===== src/rtl/input_pkg.sv =====
// Shared constants for the input arbiter: button IDs, command codes,
// auto-repeat defaults and the repeat FSM state type.
package input_pkg;

    localparam int NUM_BTN    = 5;
    localparam int BTN_LEFT   = 0;
    localparam int BTN_RIGHT  = 1;
    localparam int BTN_ROTATE = 2;
    localparam int BTN_DOWN   = 3;
    localparam int BTN_DROP   = 4;

    localparam int DAS_TICKS_DEFAULT = 8;
    localparam int ARR_TICKS_DEFAULT = 2;

    typedef enum logic [2:0] {
        CMD_NONE   = 3'd0,
        CMD_LEFT   = 3'd1,
        CMD_RIGHT  = 3'd2,
        CMD_ROTATE = 3'd3,
        CMD_DOWN   = 3'd4,
        CMD_DROP   = 3'd5
    } cmd_code_t;

    typedef enum logic [1:0] {
        AR_IDLE   = 2'd0,
        AR_DELAY  = 2'd1,
        AR_REPEAT = 2'd2
    } ar_state_t;

endpackage


===== src/rtl/input_arbiter_autorepeat.sv =====
// Per-button auto-repeat FSM. After a press, waits DAS_TICKS ticks with the
// button held, then requests a repeat every ARR_TICKS ticks until release.
// The request is a one-clock pulse raised in the cycle after the counter
// has reached its target.
module autorepeat
    import input_pkg::*;
#(
    parameter int DAS_TICKS = DAS_TICKS_DEFAULT,
    parameter int ARR_TICKS = ARR_TICKS_DEFAULT
) (
    input  logic clock,
    input  logic reset,
    input  logic tick,
    input  logic press,
    input  logic level,
    output logic repeat_req
);

    ar_state_t   state_q, state_d;
    logic [3:0]  cnt_q, cnt_d;

    // State and tick counter registers.
    always_ff @(posedge clock) begin
        if (reset) begin
            state_q <= AR_IDLE;
            cnt_q   <= 4'd0;
        end else begin
            state_q <= state_d;
            cnt_q   <= cnt_d;
        end
    end

    // Next state: a new press restarts the delay, release beats any tick.
    always_comb begin
        state_d    = state_q;
        cnt_d      = cnt_q;
        repeat_req = 1'b0;
        case (state_q)
            AR_IDLE: begin
                if (press) begin
                    state_d = AR_DELAY;
                    cnt_d   = 4'd0;
                end
            end
            AR_DELAY: begin
                if (press) begin
                    cnt_d = 4'd0;
                end else if (!level) begin
                    state_d = AR_IDLE;
                    cnt_d   = 4'd0;
                end else if (cnt_q == 4'(DAS_TICKS)) begin
                    repeat_req = 1'b1;
                    state_d    = AR_REPEAT;
                    cnt_d      = 4'd0;
                end else if (tick) begin
                    cnt_d = cnt_q + 4'd1;
                end
            end
            AR_REPEAT: begin
                if (press) begin
                    state_d = AR_DELAY;
                    cnt_d   = 4'd0;
                end else if (!level) begin
                    state_d = AR_IDLE;
                    cnt_d   = 4'd0;
                end else if (cnt_q == 4'(ARR_TICKS)) begin
                    repeat_req = 1'b1;
                    cnt_d      = 4'd0;
                end else if (tick) begin
                    cnt_d = cnt_q + 4'd1;
                end
            end
            default: begin
                state_d = AR_IDLE;
                cnt_d   = 4'd0;
            end
        endcase
    end

endmodule


===== src/rtl/input_arbiter.sv =====
// Input arbiter: collects button presses and auto-repeats into per-button
// pending flags and, on each input tick, grants one command by fixed
// priority into a registered valid/ready output.
module input_arbiter
    import input_pkg::*;
#(
    parameter int DAS_TICKS = DAS_TICKS_DEFAULT,
    parameter int ARR_TICKS = ARR_TICKS_DEFAULT
) (
    input  logic         clock,
    input  logic         reset,
    input  logic         tick_input,
    input  logic [4:0]   btn_edge,
    input  logic [4:0]   btn_level,
    input  logic         cmd_ready,
    output logic         cmd_valid,
    output logic [2:0]   cmd_code,
    output logic [4:0]   pending
);

    logic [2:0]  rep_req;   // {DOWN, RIGHT, LEFT}
    logic [4:0]  set_mask;
    logic [4:0]  clr_mask;
    logic        can_issue;
    logic        grant_en;
    logic        win_valid;
    cmd_code_t   win_code;
    logic        unused_levels;

    // ROTATE and DROP never repeat, so their levels are not needed.
    assign unused_levels = btn_level[BTN_ROTATE] ^ btn_level[BTN_DROP];

    autorepeat #(.DAS_TICKS(DAS_TICKS), .ARR_TICKS(ARR_TICKS)) u_rep_left (
        .clock(clock), .reset(reset), .tick(tick_input),
        .press(btn_edge[BTN_LEFT]), .level(btn_level[BTN_LEFT]),
        .repeat_req(rep_req[0])
    );

    autorepeat #(.DAS_TICKS(DAS_TICKS), .ARR_TICKS(ARR_TICKS)) u_rep_right (
        .clock(clock), .reset(reset), .tick(tick_input),
        .press(btn_edge[BTN_RIGHT]), .level(btn_level[BTN_RIGHT]),
        .repeat_req(rep_req[1])
    );

    autorepeat #(.DAS_TICKS(DAS_TICKS), .ARR_TICKS(ARR_TICKS)) u_rep_down (
        .clock(clock), .reset(reset), .tick(tick_input),
        .press(btn_edge[BTN_DOWN]), .level(btn_level[BTN_DOWN]),
        .repeat_req(rep_req[2])
    );

    // Output slot is free when empty or being accepted this cycle.
    assign can_issue = !cmd_valid || cmd_ready;
    assign grant_en  = tick_input && can_issue && (|pending);

    // Pending set sources: press edges plus repeat requests.
    always_comb begin
        set_mask           = btn_edge;
        set_mask[BTN_LEFT]  = btn_edge[BTN_LEFT]  | rep_req[0];
        set_mask[BTN_RIGHT] = btn_edge[BTN_RIGHT] | rep_req[1];
        set_mask[BTN_DOWN]  = btn_edge[BTN_DOWN]  | rep_req[2];
    end

    // Fixed-priority winner; LEFT+RIGHT together cancel and let DOWN through.
    always_comb begin
        win_valid = 1'b0;
        win_code  = CMD_NONE;
        clr_mask  = 5'b00000;
        if (grant_en) begin
            if (pending[BTN_DROP]) begin
                win_valid = 1'b1;
                win_code  = CMD_DROP;
                clr_mask[BTN_DROP] = 1'b1;
            end else if (pending[BTN_ROTATE]) begin
                win_valid = 1'b1;
                win_code  = CMD_ROTATE;
                clr_mask[BTN_ROTATE] = 1'b1;
            end else if (pending[BTN_LEFT] && pending[BTN_RIGHT]) begin
                clr_mask[BTN_LEFT]  = 1'b1;
                clr_mask[BTN_RIGHT] = 1'b1;
                if (pending[BTN_DOWN]) begin
                    win_valid = 1'b1;
                    win_code  = CMD_DOWN;
                    clr_mask[BTN_DOWN] = 1'b1;
                end
            end else if (pending[BTN_LEFT]) begin
                win_valid = 1'b1;
                win_code  = CMD_LEFT;
                clr_mask[BTN_LEFT] = 1'b1;
            end else if (pending[BTN_RIGHT]) begin
                win_valid = 1'b1;
                win_code  = CMD_RIGHT;
                clr_mask[BTN_RIGHT] = 1'b1;
            end else if (pending[BTN_DOWN]) begin
                win_valid = 1'b1;
                win_code  = CMD_DOWN;
                clr_mask[BTN_DOWN] = 1'b1;
            end
        end
    end

    // Pending flags (set beats clear) and the held output command register.
    always_ff @(posedge clock) begin
        if (reset) begin
            pending   <= 5'b00000;
            cmd_valid <= 1'b0;
            cmd_code  <= 3'd0;
        end else begin
            pending <= (pending & ~clr_mask) | set_mask;
            if (can_issue) begin
                cmd_valid <= win_valid;
                cmd_code  <= win_code;
            end
        end
    end

endmodule


===== config.mk =====
export PLATFORM = ihp-sg13g2
export DESIGN_NAME = input_arbiter
export DESIGN_NICKNAME = d
export VERILOG_FILES = /design/src/rtl/input_pkg.sv /design/src/rtl/input_arbiter_autorepeat.sv /design/src/rtl/input_arbiter.sv
export SDC_FILE = /design/constraint.sdc
export NUM_CORES = 1
export LEC_CHECK = 0
export ABC_AREA = 1
export ABC_CLOCK_PERIOD_IN_PS = 1030
export BUFFER_PORTS_ARGS = -buffer_cell sg13g2_buf_2
export CAP_MARGIN = 10
export CORE_MARGIN = 17
export CORE_UTILIZATION = 40
export DETAILED_ROUTE_END_ITERATION = 8
export PLACE_DENSITY = 0.68
export SETUP_SLACK_MARGIN = 0.15
export SYNTH_ARGS = -nofsm -noshare
export SYNTH_HDL_FRONTEND = slang
export SYNTH_SLANG_ARGS = --single-unit

===== constraint.sdc =====
create_clock -name clock -period 1.03 [get_ports clock]
set_clock_uncertainty 0.2 [all_clocks]
set_input_delay 0.206 -clock clock [delete_from_list [all_inputs] [get_ports clock]]
set_output_delay 0.206 -clock clock [all_outputs]
set_load 0.02 [all_outputs]

* After elaboration in Yosys (flattened, before gate mapping)
Cells that the tools add are included.
Widths: inputs -> output; s select.
** Operators by class
- Add/sub/neg operators :: 3
- Equal/unequal tests :: 24
- Multiplexer cells :: 96
- Bitwise logic cells :: 6
- Reduce and logical (&&, ||, !) cells :: 12
** Operator list (number)
- $mux 4 :: 25
- $mux 2 :: 20
- $pmux 4 s3 :: 3
- $mux 1 :: 34
- $mux 3 :: 7
- $pmux 2 s3 :: 3
- $add 4x1->4 const B :: 3
- $eq 4x2->1 const B :: 3
- $eq 4x4->1 const B :: 3
- $ne 2x2->1 const B :: 6
- $reduce_and 4->1 :: 3
- $ne 3x2->1 const B :: 3
- $ne 3x3->1 const B :: 3
- $eq 2x1->1 const B :: 3
- $eq 2x2->1 const B :: 3
- $logic_not 2->1 :: 3
- $pmux 1 s2 :: 3
- $and 5x5->5 :: 1
- $mux 5 :: 1
- $not 5->5 :: 1
- $or 5x5->5 :: 1
- $reduce_or 5->1 :: 1
- $logic_and 1x1->1 :: 3
- $or 1x1->1 :: 3
- other kinds (2) :: 2
** Word-level totals
- Flip-flop bits (word level) :: 27
- Input bits :: 14
- Logic and storage cells :: 150

* Depth between registers and ports, before layout
Gate-level depths: netlist of run 1.
- Depth after elaboration :: 10
- Depth in mapped cells :: 8
- Depth with buffers taken out :: 8

* Modules after synthesis
From an unflattened synthesis of run 1, not the netlist that was laid out.
** Unflattened totals
- Cells, all modules :: 262
- Area total of the unflattened synthesis :: 3311.2 sq um
** Modules (own cells, without submodules)
- autorepeat (u_rep_down ...) :: times used 2, cells an instance 70, area each 838.3 sq um
- input_arbiter :: times used 1, cells an instance 55, area each 840.0 sq um
- autorepeat (u_rep_right) :: times used 1, cells an instance 67, area each 794.7 sq um

* Worst setup path before layout of run 1
Ideal clock, no wire load.
- Path kind :: register to register
- Start :: register pending[4]
- End :: register pending[1]
- Library setup time :: 0.126 ns
- Data arrival time :: 0.669 ns
- Slack :: 0.035 ns
- Cell stages (with the launch flop) :: 6
- Path buffers :: 0
- Cells stage by stage :: dfrbpq_1 -> nor3_1 -> a21oi_2 -> nand2_1 -> nand2_1 -> a21oi_1
** Between the ends
- Cells in the longest elaborated chain, start to end :: 6
- Elaborated cells on any way between the ends :: 7
- Those cells by class :: mux: 2; bitwise: 3; reduce/logical: 2
** RTL lines
- start: declaration :: RTL line input_arbiter.sv:18 : output logic [4:0] pending
- start signal: assignment :: RTL line input_arbiter.sv:108 : pending <= (pending & ~clr_mask) | set_mask;
- $reduce_or 5->1 :: RTL line input_arbiter.sv:53 : assign grant_en = tick_input && can_issue && (|pending);
- $logic_and 1x1->1 :: RTL line input_arbiter.sv:53
- $mux 5 * :: RTL line input_arbiter.sv:68 : if (grant_en) begin
- $not 5->5 * :: RTL line input_arbiter.sv:108
- $and 5x5->5 * :: RTL line input_arbiter.sv:108
- $or 5x5->5 * :: RTL line input_arbiter.sv:108
Every way passes the cells marked *; elsewhere a longest branch is shown, timed or not.
A chain may end at the register's enable or synchronous reset.

* Worst setup path in the final report of run 1
- Start :: register u_rep_down.state_q[1]
- End :: register u_rep_down.cnt_q[0]
** Between the ends
- Cells in the longest elaborated chain, start to end :: 2
- Elaborated cells on any way between the ends :: 5
- Those cells by class :: eq/ne: 3; mux: 1; reduce/logical: 1
** RTL lines
- start: declaration :: RTL line input_arbiter_autorepeat.sv:19 : ar_state_t state_q, state_d;
- start signal: assignment :: RTL line input_arbiter_autorepeat.sv:28 : state_q <= state_d;
- $eq 2x2->1 (tied with other cells) :: RTL line input_arbiter_autorepeat.sv:38 : case (state_q)
- $pmux 4 s3 or $ne 2x2->1 (tied branches)
- end signal: assignment :: RTL line input_arbiter_autorepeat.sv:29 : cnt_q <= cnt_d;
- end: declaration :: RTL line input_arbiter_autorepeat.sv:20 : logic [3:0] cnt_q, cnt_d;
Parallel ways exist; a longest one is shown, timed or not.

==> results_dict.tcl, run 1 <==
set metrics [dict create \
    status "complete, but fails checks" \
    violations "negative hold slack, negative setup slack" \
    area_growth_pct 54.5 \
    start_util_pct 42.5 \
    syn_area_mm2 0.00309 \
    power_density_mw_per_mm2 508 \
    routedWlPerCell_um 17.8 \
    avgSynthCellArea_um2 13.0 \
    switching_share_pct 21.2 \
    final_antenna_net_count 0 \
    grt_pass1_wl_um 10300 \
    netlist_instances 237 \
    worstMarginPinSlew_ns 0.179 \
    cts_tree "built" \
    globalRouteOverflowTotal 0 \
    finalSetupViolCount 8 \
    cts_buffers 5 \
    power_frac_seq_pct 62.7 \
    slew-limit-headroom_pct 92.8 \
    grt_setup_unrepaired "true" \
    yosys.cell_types.count 28 \
    fin_crit_ns 1.08 \
    drt-total-wl_um 6820 \
    hold_violations 2 \
    grt_antenna_before_repair 0 \
    synth_warnings 1 \
    placed_area_mm2 0.00388 \
    diodes 0 \
    ctsHoldBuffers 2 \
    period_share_pct 105 \
    grt_pass1_vias 1837 \
    layout_common_cells "buf_1 (75), tiehi (27), nor2_2 (26), buf_2 (26), nand2_1 (22)" \
    hpwl_um 4320 \
    cp_max_fo 3 \
    max_cap_violations 0 \
    power_leakage_nw 184 \
    holdWs_ns -0.0345 \
    clock_path_buffers 2 \
    grt_max_degree 9 \
    worstSetupPathType "register to register" \
    yosysSeqAreaShare_pct 42.8 \
    design_area_mm2 0.00477 \
    via_per_inst 5.12 \
    row_count 22 \
    die_area_mm2 0.0149 \
    fill_cells 386 \
    nets 395 \
    io_buffers 20 \
    drt-initial-drc-count 117 \
    num_io_pins 23 \
    layout_commonest_cell "buf_1" \
    tapCellCount 0 \
    drv_fanout 0 \
    grt_usage_pct 6.17 \
    die_h_um 122 \
    required_ns 0.91 \
    multi_input_area_mm2 0.00181 \
    vias 1956 \
    ctsRootBufferMaster "buf_4" \
    utilization_pct 65.7 \
    worstPathArrival_ns 0.95 \
    setup_ws_ns -0.0468 \
    drc_errors 0 \
    htreeDepth 2 \
    pwr-share-comb_pct 19.0 \
    ys_seq_elements 27 \
    clkTransAtPathRegs_ns 0.06 \
    drv_slew 0 \
    routabilityCongestion 0.452 \
    dr.pass1.iters 4 \
    die_x_um 122 \
    clkPwrFrac_pct 18.2 \
    insertion_delay_ns 0.20 \
    p_int_mw 1.91 \
    peakVddDrop_mv 4.65 \
    p_switching_mw 0.514 \
    drive_gt1_share_pct 42.1 \
    core_area_mm2 0.00726 \
    clock-sinks 27 \
    cp-start-kind "register" \
    clock.fmax_mhz 929 \
    ff_latch_area_mm2 0.00136 \
    hp-class "input port to register" \
    setup.worst_path.end_class "register" \
]
[sequential cells by signal, indices dropped and copies added (netlist names)]
register             count
pending                  5
u_rep_down.cnt_q         4
u_rep_left.cnt_q         4
u_rep_right.cnt_q        4
cmd_code                 3
u_rep_down.state_q       2
u_rep_left.state_q       2
u_rep_right.state_q      2
cmd_valid                1
[final cells by class]
type | instances | share of cell area, %
clock inverters | 1 | 0.114
flip-flops and latches | 27 | 28.5
multi-input cells | 172 | 37.9
repair buffers | 113 | 22.5
inverters | 35 | 5.10
clock buffers | 7 | 1.83
tie cells | 27 | 4.11
[final timing paths]
path | startpoint | endpoint | slack [ns] | depth (start not counted)
min | reset | u_rep_down.state_q[1]$_SDFFE_PP0P_ | -0.03 | 2
max | u_rep_down.state_q[1]$_SDFFE_PP0P_ | u_rep_down.cnt_q[0]$_SDFFE_PP0P_ | -0.05 | 7
max reg2reg | u_rep_down.state_q[1]$_SDFFE_PP0P_ | u_rep_down.cnt_q[0]$_SDFFE_PP0P_ | -0.05 | 7
min reg2reg | u_rep_left.cnt_q[2]$_SDFFE_PP0P_ | u_rep_left.cnt_q[2]$_SDFFE_PP0P_ | 0.13 | 2
[logic make-up (layout without fill, tap and decap cells)]
logic type | after synthesis | in the layout | share of synthesized area (%)
other cells | 1 | 27 | 0.235
flops | 27 | 27 | 42.8
buf+inv | 37 | 156 | 7.29
xor+xnor | 2 | 2 | 0.940
simple gates | 131 | 131 | 36.9
compound gates | 39 | 39 | 11.8
[repair_timing]
| action | 4_1_cts | 5_1_grt |
|---|---|---|
| setup buffers | 28 | 20 |
| gates resized for setup | 46 | 38 |
| pin swaps | 28 | 24 |
| setup endpoints to repair | 36 | 36 |
| gates cloned | 0 | 0 |
| endpoints found under the hold margin | 4 | 2 |
[critical path, cell delays in order, from the launching register on]
cell and delay [ns]:
dfrbpq_2 0.22, buf_1 0.10, nor2_2 0.05, nand2_2 0.05, buf_1 0.07, a21oi_1 0.05
nand3b_1 0.12, a21oi_2 0.08
[power groups by stage]
stage / clock network, mW / logic [mW] / registers, mW
2_1_floorplan: 0 / 0.194 / 1.54
3_3_place_gp: 0 / 0.312 / 1.53
3_5_place_dp: 0 / 0.317 / 1.53
4_1_cts: 0.456 / 0.399 / 1.52
5_1_grt: 0.494 / 0.504 / 1.52
6_report: 0.442 / 0.461 / 1.52
[metrics by stage]
| stage | cells | hold WS [ns] | total power, mW | TNS [ns] | setup WS [ns] |
|---|---|---|---|---|---|
| final | 382 | -0.0345 | 2.42 | -0.184 | -0.0468 |
| after global routing | 382 | -0.0426 | 2.52 | -1.34 | -0.116 |
| after CTS | 362 | -0.0394 | 2.37 | -0.0592 | -0.0272 |
| after detailed placement | 324 | 0.0984 | 1.85 | -0.943 | -0.0945 |
| after global placement | 324 | 0.0936 | 1.84 | -0.739 | -0.0736 |
| after floorplan | 263 | 0.0803 | 1.73 | 0 | 0.0552 |
[cell usage after synthesis]
cell type | number | share of area (%)
nand2_1 | 37 | 8.7
nor2_1 | 32 | 7.5
inv_1 | 30 | 5.3
a21oi_1 | 28 | 8.2
dfrbpq_1 | 27 | 43
nand3_1 | 13 | 3.8
nor3_1 | 12 | 3.5
o21ai_1 | 8 | 2.4
nand2_2 | 6 | 2.1
nor2_2 | 6 | 2.1
nand4_1 | 5 | 1.8
nor2b_1 | 5 | 1.5
inv_2 | 4 | 0.94
nand2b_1 | 4 | 1.2
nor3_2 | 4 | 2.1
and2_1 | 2 | 0.59
nand3b_1 | 2 | 0.82
xnor2_1 | 2 | 0.94
a21o_1 | 1 | 0.41
a21oi_2 | 1 | 0.47
a22oi_1 | 1 | 0.35
and3_1 | 1 | 0.41
buf_1 | 1 | 0.24
buf_4 | 1 | 0.47
inv_4 | 1 | 0.35
nor2b_2 | 1 | 0.41
nor4_1 | 1 | 0.35
tiehi | 1 | 0.24
[routing by layer]
layer | routed length, um | track usage [%]
Metal5 | 0 | 0
Metal4 | 208 | 0
Metal3 | 2430 | 8.48
Metal2 | 4180 | 17.3
No activity file was read; power rests on OpenSTA's default activity.
==> run 2, diff against run 1 <==
--- a/config.mk
+++ b/config.mk
@@ -10,10 +10,11 @@
 export BUFFER_PORTS_ARGS = -buffer_cell sg13g2_buf_2
 export CAP_MARGIN = 10
 export CORE_MARGIN = 17
-export CORE_UTILIZATION = 40
+export CORE_UTILIZATION = 52
 export DETAILED_ROUTE_END_ITERATION = 8
-export PLACE_DENSITY = 0.68
+export PLACE_DENSITY = 0.84
 export SETUP_SLACK_MARGIN = 0.15
 export SYNTH_ARGS = -nofsm -noshare
 export SYNTH_HDL_FRONTEND = slang
 export SYNTH_SLANG_ARGS = --single-unit
+export TNS_END_PERCENT = 50
==> run 2 against run 1 <==
  * The run ends with negative setup slack unresolved
  * Combinational power shrank 9.3%
  * Utilization grew 18 points
  * Wire length grew 10%
  * Critical path depth is the same
  * Die area shrank 17%
  * First-iteration DRC count grew 33%
  * Highest routed layer unchanged
  * Non-clock buffer count shrank 17
  * Sequential power is essentially flat
  * Worst setup slack lost 0.0071 ns
  * Clock-buffer cell count shrank 1
  * Cell count shrank 4.7%
  * Register-to-register slack is essentially flat
==> results_dict.tcl, run 2 (synthesized netlist as in run 1, its figures left out) <==
set metrics [dict create \
    slowest_stage "dfrbpq_2" \
    pwr-share-comb_pct 17.6 \
    insertion_delay_ns 0.20 \
    num_io_pins 23 \
    power_leakage_nw 89.6 \
    routedWlPerCell_um 20.6 \
    drc_errors 0 \
    worst_path_most_repeated_cell "nand2_1" \
    ctsHoldBuffers 2 \
    dr.pass1.iters 4 \
    grt_max_degree 9 \
    p_switching_mw 0.513 \
    multi_input_area_mm2 0.00179 \
    routabilityCongestion 0.468 \
    layout_commonest_cell "buf_1" \
    area_growth_pct 49.3 \
    largest_register_ffs 5 \
    power_frac_seq_pct 64.2 \
    cp-start-kind "register" \
    tapCellCount 0 \
    diodes 0 \
    nets 378 \
    drv_fanout 0 \
    dp_worst_setup_slack_ns -0.111 \
    grt_usage_pct 8.10 \
    htreeDepth 2 \
    ff_latch_area_mm2 0.00137 \
    core_area_mm2 0.00548 \
    utilization_pct 84.1 \
    crit_chain "inv_1, nand4_1, buf_2, nand2_2, nand2_1, nand2_1, a21oi_1" \
    grt_antenna_before_repair 0 \
    placed_area_mm2 0.00385 \
    fill_cells 218 \
    drt-total-wl_um 7500 \
    ctsRootBufferMaster "buf_4" \
    switching_share_pct 21.6 \
    die_x_um 111 \
    setup.worst_path.end_class "register" \
    die_h_um 111 \
    hpwl_um 4350 \
    clkPwrFrac_pct 18.2 \
    vias 2016 \
    period_share_pct 105 \
    clkTransAtPathRegs_ns 0.05 \
    max_cap_violations 0 \
    worstPathArrival_ns 0.97 \
    required_ns 0.91 \
    final_antenna_net_count 0 \
    row_count 19 \
    grt_pass1_wl_um 11300 \
    fin_crit_ns 1.08 \
    power_density_mw_per_mm2 515 \
    largest-register "pending" \
    clock.fmax_mhz 923 \
    design_area_mm2 0.00461 \
    p_int_mw 1.86 \
    drv_slew 0 \
    violations "negative setup slack" \
    clock_path_buffers 2 \
    grt_pass1_vias 1897 \
    worstSetupPathType "register to register" \
    setup_ws_ns -0.0540 \
    status "complete, but fails checks" \
    hold_violations 0 \
    via_per_inst 5.54 \
    crit_path_max_incr_delay_ns 0.20 \
    cts_buffers 5 \
    drive_gt1_share_pct 43.1 \
    cts_tree "built" \
    slew-limit-headroom_pct 91.8 \
    worstMarginPinSlew_ns 0.205 \
    layout_common_cells "buf_1 (62), tiehi (27), dfrbpq_2 (25), nor2_2 (23)" \
    crit_family "simple AND/OR/NAND/NOR gates" \
    hp-class "input port to register" \
    clock-sinks 27 \
    setup_tns_ns -0.447 \
    cp_max_fo 3 \
    start_util_pct 56.3 \
    path_buf_inv 2 \
    grt_setup_unrepaired "true" \
    peakVddDrop_mv 3.79 \
    finalSetupViolCount 16 \
    drt-initial-drc-count 156 \
    globalRouteOverflowTotal 0 \
    holdWs_ns 0.0179 \
    io_buffers 20 \
    die_area_mm2 0.0123 \
]
## run 2: worst min-delay path: cells and delay by family
| kind | cells | cell delay, ns |
|---|---|---|
| buffers and inverters | 2 | 0.12 |
| AND/OR/NAND/NOR | 1 | 0.04 |
| AO/OA/AOI/OAI | 1 | 0.03 |
## run 2: final timing paths
| path | from | end | slack, ns | cells after the start |
|---|---|---|---|---|
| max | u_rep_right.cnt_q[3]$_SDFFE_PP0P_ | u_rep_right.cnt_q[0]$_SDFFE_PP0P_ | -0.05 | 7 |
| min | reset | u_rep_right.cnt_q[0]$_SDFFE_PP0P_ | 0.02 | 4 |
| min reg2reg | u_rep_left.cnt_q[1]$_SDFFE_PP0P_ | u_rep_left.cnt_q[1]$_SDFFE_PP0P_ | 0.13 | 2 |
| max reg2reg | u_rep_right.cnt_q[3]$_SDFFE_PP0P_ | u_rep_right.cnt_q[0]$_SDFFE_PP0P_ | -0.05 | 7 |
## run 2: area by class of cell
class / count / share of cell area (%)
Timing Repair Buffer: 96 / 19.9
Tie cell: 27 / 4.25
Multi-Input combinational cell: 172 / 38.8
Clock buffer: 6 / 1.73
Sequential cell: 27 / 29.7
Inverter: 35 / 5.51
Clock inverter: 1 / 0.118
## run 2: per-stage QoR
step                instances  power [mW]
detailed placement        324        1.84
floorplan                 263        1.73
finish                    364        2.38
global route              364        2.48
CTS                       352        2.34
global placement          324        1.83
## run 2: power groups by stage
stage               sequential (mW)  combinational, mW  clock (mW)
finish                         1.53              0.418       0.432
global route                   1.53              0.456       0.495
CTS                            1.52              0.375       0.440
detailed placement             1.53              0.313           0
global placement               1.53              0.305           0
floorplan                      1.54              0.191           0
## run 2: repair_timing
| action | CTS | global route |
|---|---|---|
| endpoints found under the hold margin | 3 | 1 |
| setup buffers | 19 | 12 |
| gates resized for setup | 59 | 32 |
| endpoints found under the setup margin | 36 | 36 |
| pin swaps | 66 | 29 |
## run 2: routing by layer
layer | GRT usage (%) | wire (um)
Metal5 | 0 | 0
Metal4 | 0.856 | 662
Metal2 | 22.4 | 4100
Metal3 | 10.8 | 2740
==> run 3, diff against run 2 <==
--- a/config.mk
+++ b/config.mk
@@ -11,10 +11,11 @@
 export CAP_MARGIN = 10
 export CORE_MARGIN = 17
 export CORE_UTILIZATION = 52
+export CTS_BUF_LIST = sg13g2_buf_8 sg13g2_buf_16
 export DETAILED_ROUTE_END_ITERATION = 8
+export GPL_TIMING_DRIVEN = 0
 export PLACE_DENSITY = 0.84
 export SETUP_SLACK_MARGIN = 0.15
 export SYNTH_ARGS = -nofsm -noshare
 export SYNTH_HDL_FRONTEND = slang
 export SYNTH_SLANG_ARGS = --single-unit
-export TNS_END_PERCENT = 50
==> run 3 against run 2 <==
  * The run still ends with negative setup slack unresolved
  * Wire length up 0.49%
  * Fmax decreased by 2.7%
  * Hold slack better by 0.014 ns
  * Via count fell by 0.74%
  * Combinational power increased by 4%
  * Sequential cell count unchanged
  * Sequential power about the same
  * Non-clock buffer count fell by 23
  * Clock-buffer cell count decreased by 1
  * Sequential share of layout area rose by 0.83 points
  * Worst setup slack worse by 0.030 ns
  * Utilization fell by 3.4 points
  * Critical endpoint is now pending[0]$_SDFF_PP0_
==> results_dict.tcl, run 3 (synthesized netlist as in run 1, its figures left out) <==
set metrics [dict create \
    r2r_slack_ns -0.08 \
    endpoint "pending[0]$_SDFF_PP0_" \
    worstPathArrival_ns 0.92 \
    r2r-end "pending[0]$_SDFF_PP0_" \
    slowest_stage "dfrbpq_2" \
    hold_violations 0 \
    grt_max_degree 9 \
    worstMarginPinSlew_ns 0.226 \
    r2r_cells 6 \
    drv_slew 0 \
    io_buffers 19 \
    layout_common_cells "buf_1 (37), tiehi (27), buf_2 (25), nand2_1 (22)" \
    row_count 19 \
    use_metal3_pct 9.35 \
    cp-start-kind "register" \
    placed_area_mm2 0.00357 \
    p_total_mw 2.60 \
    globalRouteOverflowTotal 0 \
    clock-sinks 27 \
    largest-register "pending" \
    via_per_inst 5.85 \
    required_ns 0.83 \
    num_io_pins 23 \
    drt-initial-drc-count 241 \
    drc_errors 0 \
    crit_path_max_incr_delay_ns 0.19 \
    use_metal4_pct 0.233 \
    die_x_um 111 \
    design_area_mm2 0.00443 \
    setup.worst_path.end_class "register" \
    period_share_pct 108 \
    power_leakage_nw 99.5 \
    clock.fmax_mhz 897 \
    drt-total-wl_um 7540 \
    core_area_mm2 0.00548 \
    ctsHoldBuffers 0 \
    setup_ws_ns -0.0844 \
    power_density_mw_per_mm2 587 \
    vias 2001 \
    area_growth_pct 43.3 \
    insertion_delay_ns 0.14 \
    grt_setup_unrepaired "true" \
    final_antenna_net_count 0 \
    tapCellCount 0 \
    routabilityCongestion 0.453 \
    layout_commonest_cell "buf_1" \
    status "complete, but fails checks" \
    htreeDepth 2 \
    worstSetupStartpoint "u_rep_left.cnt_q[1]$_SDFFE_PP0P_" \
    cts_buffers 5 \
    grt_pass1_wl_um 10200 \
    grt_pass1_vias 1710 \
    crit_chain "inv_2, nor2_2, nand3_1, nor2_1, nor3_2, a21oi_1" \
    die_h_um 111 \
    fill_cells 223 \
    grt_usage_pct 7.32 \
    utilization_pct 80.7 \
    slew-limit-headroom_pct 91.0 \
    diodes 0 \
    finalSetupViolCount 17 \
    fin_crit_ns 1.11 \
    r2r-start "u_rep_left.cnt_q[1]$_SDFFE_PP0P_" \
    ctsRootBufferMaster "buf_8" \
    hpwl_um 4110 \
    cp_max_fo 3 \
    grt_use_metal2_pct 21.3 \
    drv_fanout 0 \
    violations "negative setup slack" \
    max_cap_violations 0 \
    worstSetupPathType "register to register" \
    start_util_pct 56.3 \
    grt_antenna_before_repair 0 \
    die_area_mm2 0.0123 \
    dp_worst_setup_slack_ns -0.171 \
    nets 355 \
    drive_gt1_share_pct 40.9 \
    hp-class "input port to register" \
    largest_register_ffs 5 \
    clkTransAtPathRegs_ns 0.03 \
    cts_tree "built" \
    busiest_layer "Metal2" \
    dr.pass1.iters 4 \
    peakVddDrop_mv 9.54 \
    routedWlPerCell_um 22.0 \
    setup_tns_ns -0.505 \
    clock_path_buffers 2 \
]
[run 3: cell count changes in the layout (fill, tap and decap cells not counted), sizes merged]
cell,previous run,this run
buf,100,78
dlygate4sd3,2,0
inv,36,38
[run 3: layout make-up]
cell class	instances	area [um2]	share of cell area, %
multi-input cells	172	1750	39.4
inverters	35	232	5.25
tie cells	27	196	4.43
flip-flops and latches	27	1350	30.5
clock buffers	5	118	2.67
repair buffers	71	746	16.9
plain buffers	2	21.8	0.492
clock inverters	3	16.3	0.369
[run 3: repair_timing]
action | 4_1_cts | 5_1_grt
resized for setup | 27 | 38
endpoints found under the setup margin | 31 | 32
pin swaps | 24 | 23
setup buffers | 32 | 18
endpoints found under the hold margin | 0 | 0
[run 3: critical path, delay by kind of cell, from the launching register on]
| family | cells | cell delay [ns] |
|---|---|---|
| buf+inv | 1 | 0.04 |
| flops | 1 | 0.19 |
| simple gates | 4 | 0.43 |
| compound gates | 1 | 0.11 |
[run 3: worst min-delay path by stage]
stage,startpoint,to,slack (ns),cells after the start
2_1_floorplan,u_rep_right.cnt_q[2]$_SDFFE_PP0P_,u_rep_right.cnt_q[2]$_SDFFE_PP0P_,0.08,2
3_3_place_gp,cmd_code[2]$_SDFFE_PP0P_,cmd_code[2]$_SDFFE_PP0P_,0.09,2
3_5_place_dp,cmd_code[0]$_SDFFE_PP0P_,cmd_code[0]$_SDFFE_PP0P_,0.1,2
4_1_cts,reset,u_rep_left.cnt_q[1]$_SDFFE_PP0P_,0.02,2
5_1_grt,btn_edge[4],pending[4]$_SDFF_PP0_,0.02,3
6_report,btn_edge[4],pending[4]$_SDFF_PP0_,0.03,3
[run 3: metrics by stage]
stage | cells | hold WS [ns]
6_report | 342 | 0.0314
3_5_place_dp | 284 | 0.0983
5_1_grt | 342 | 0.0249
2_1_floorplan | 263 | 0.0803
3_3_place_gp | 282 | 0.0930
4_1_cts | 324 | 0.0204
[run 3: where the power goes]
part	internal (mW)	switching (mW)	total (mW)
Combinational	0.199	0.235	0.434
Sequential	1.49	0.0417	1.53
Clock	0.368	0.267	0.636
Total	2.05	0.545	2.60
[run 3: routing by layer]
layer | routed length (um) | vias up
Metal5 | 0 | -
Metal4 | 864 | 0
Metal2 | 4130 | 872
Metal3 | 2540 | 152
Metal1 | - | 977
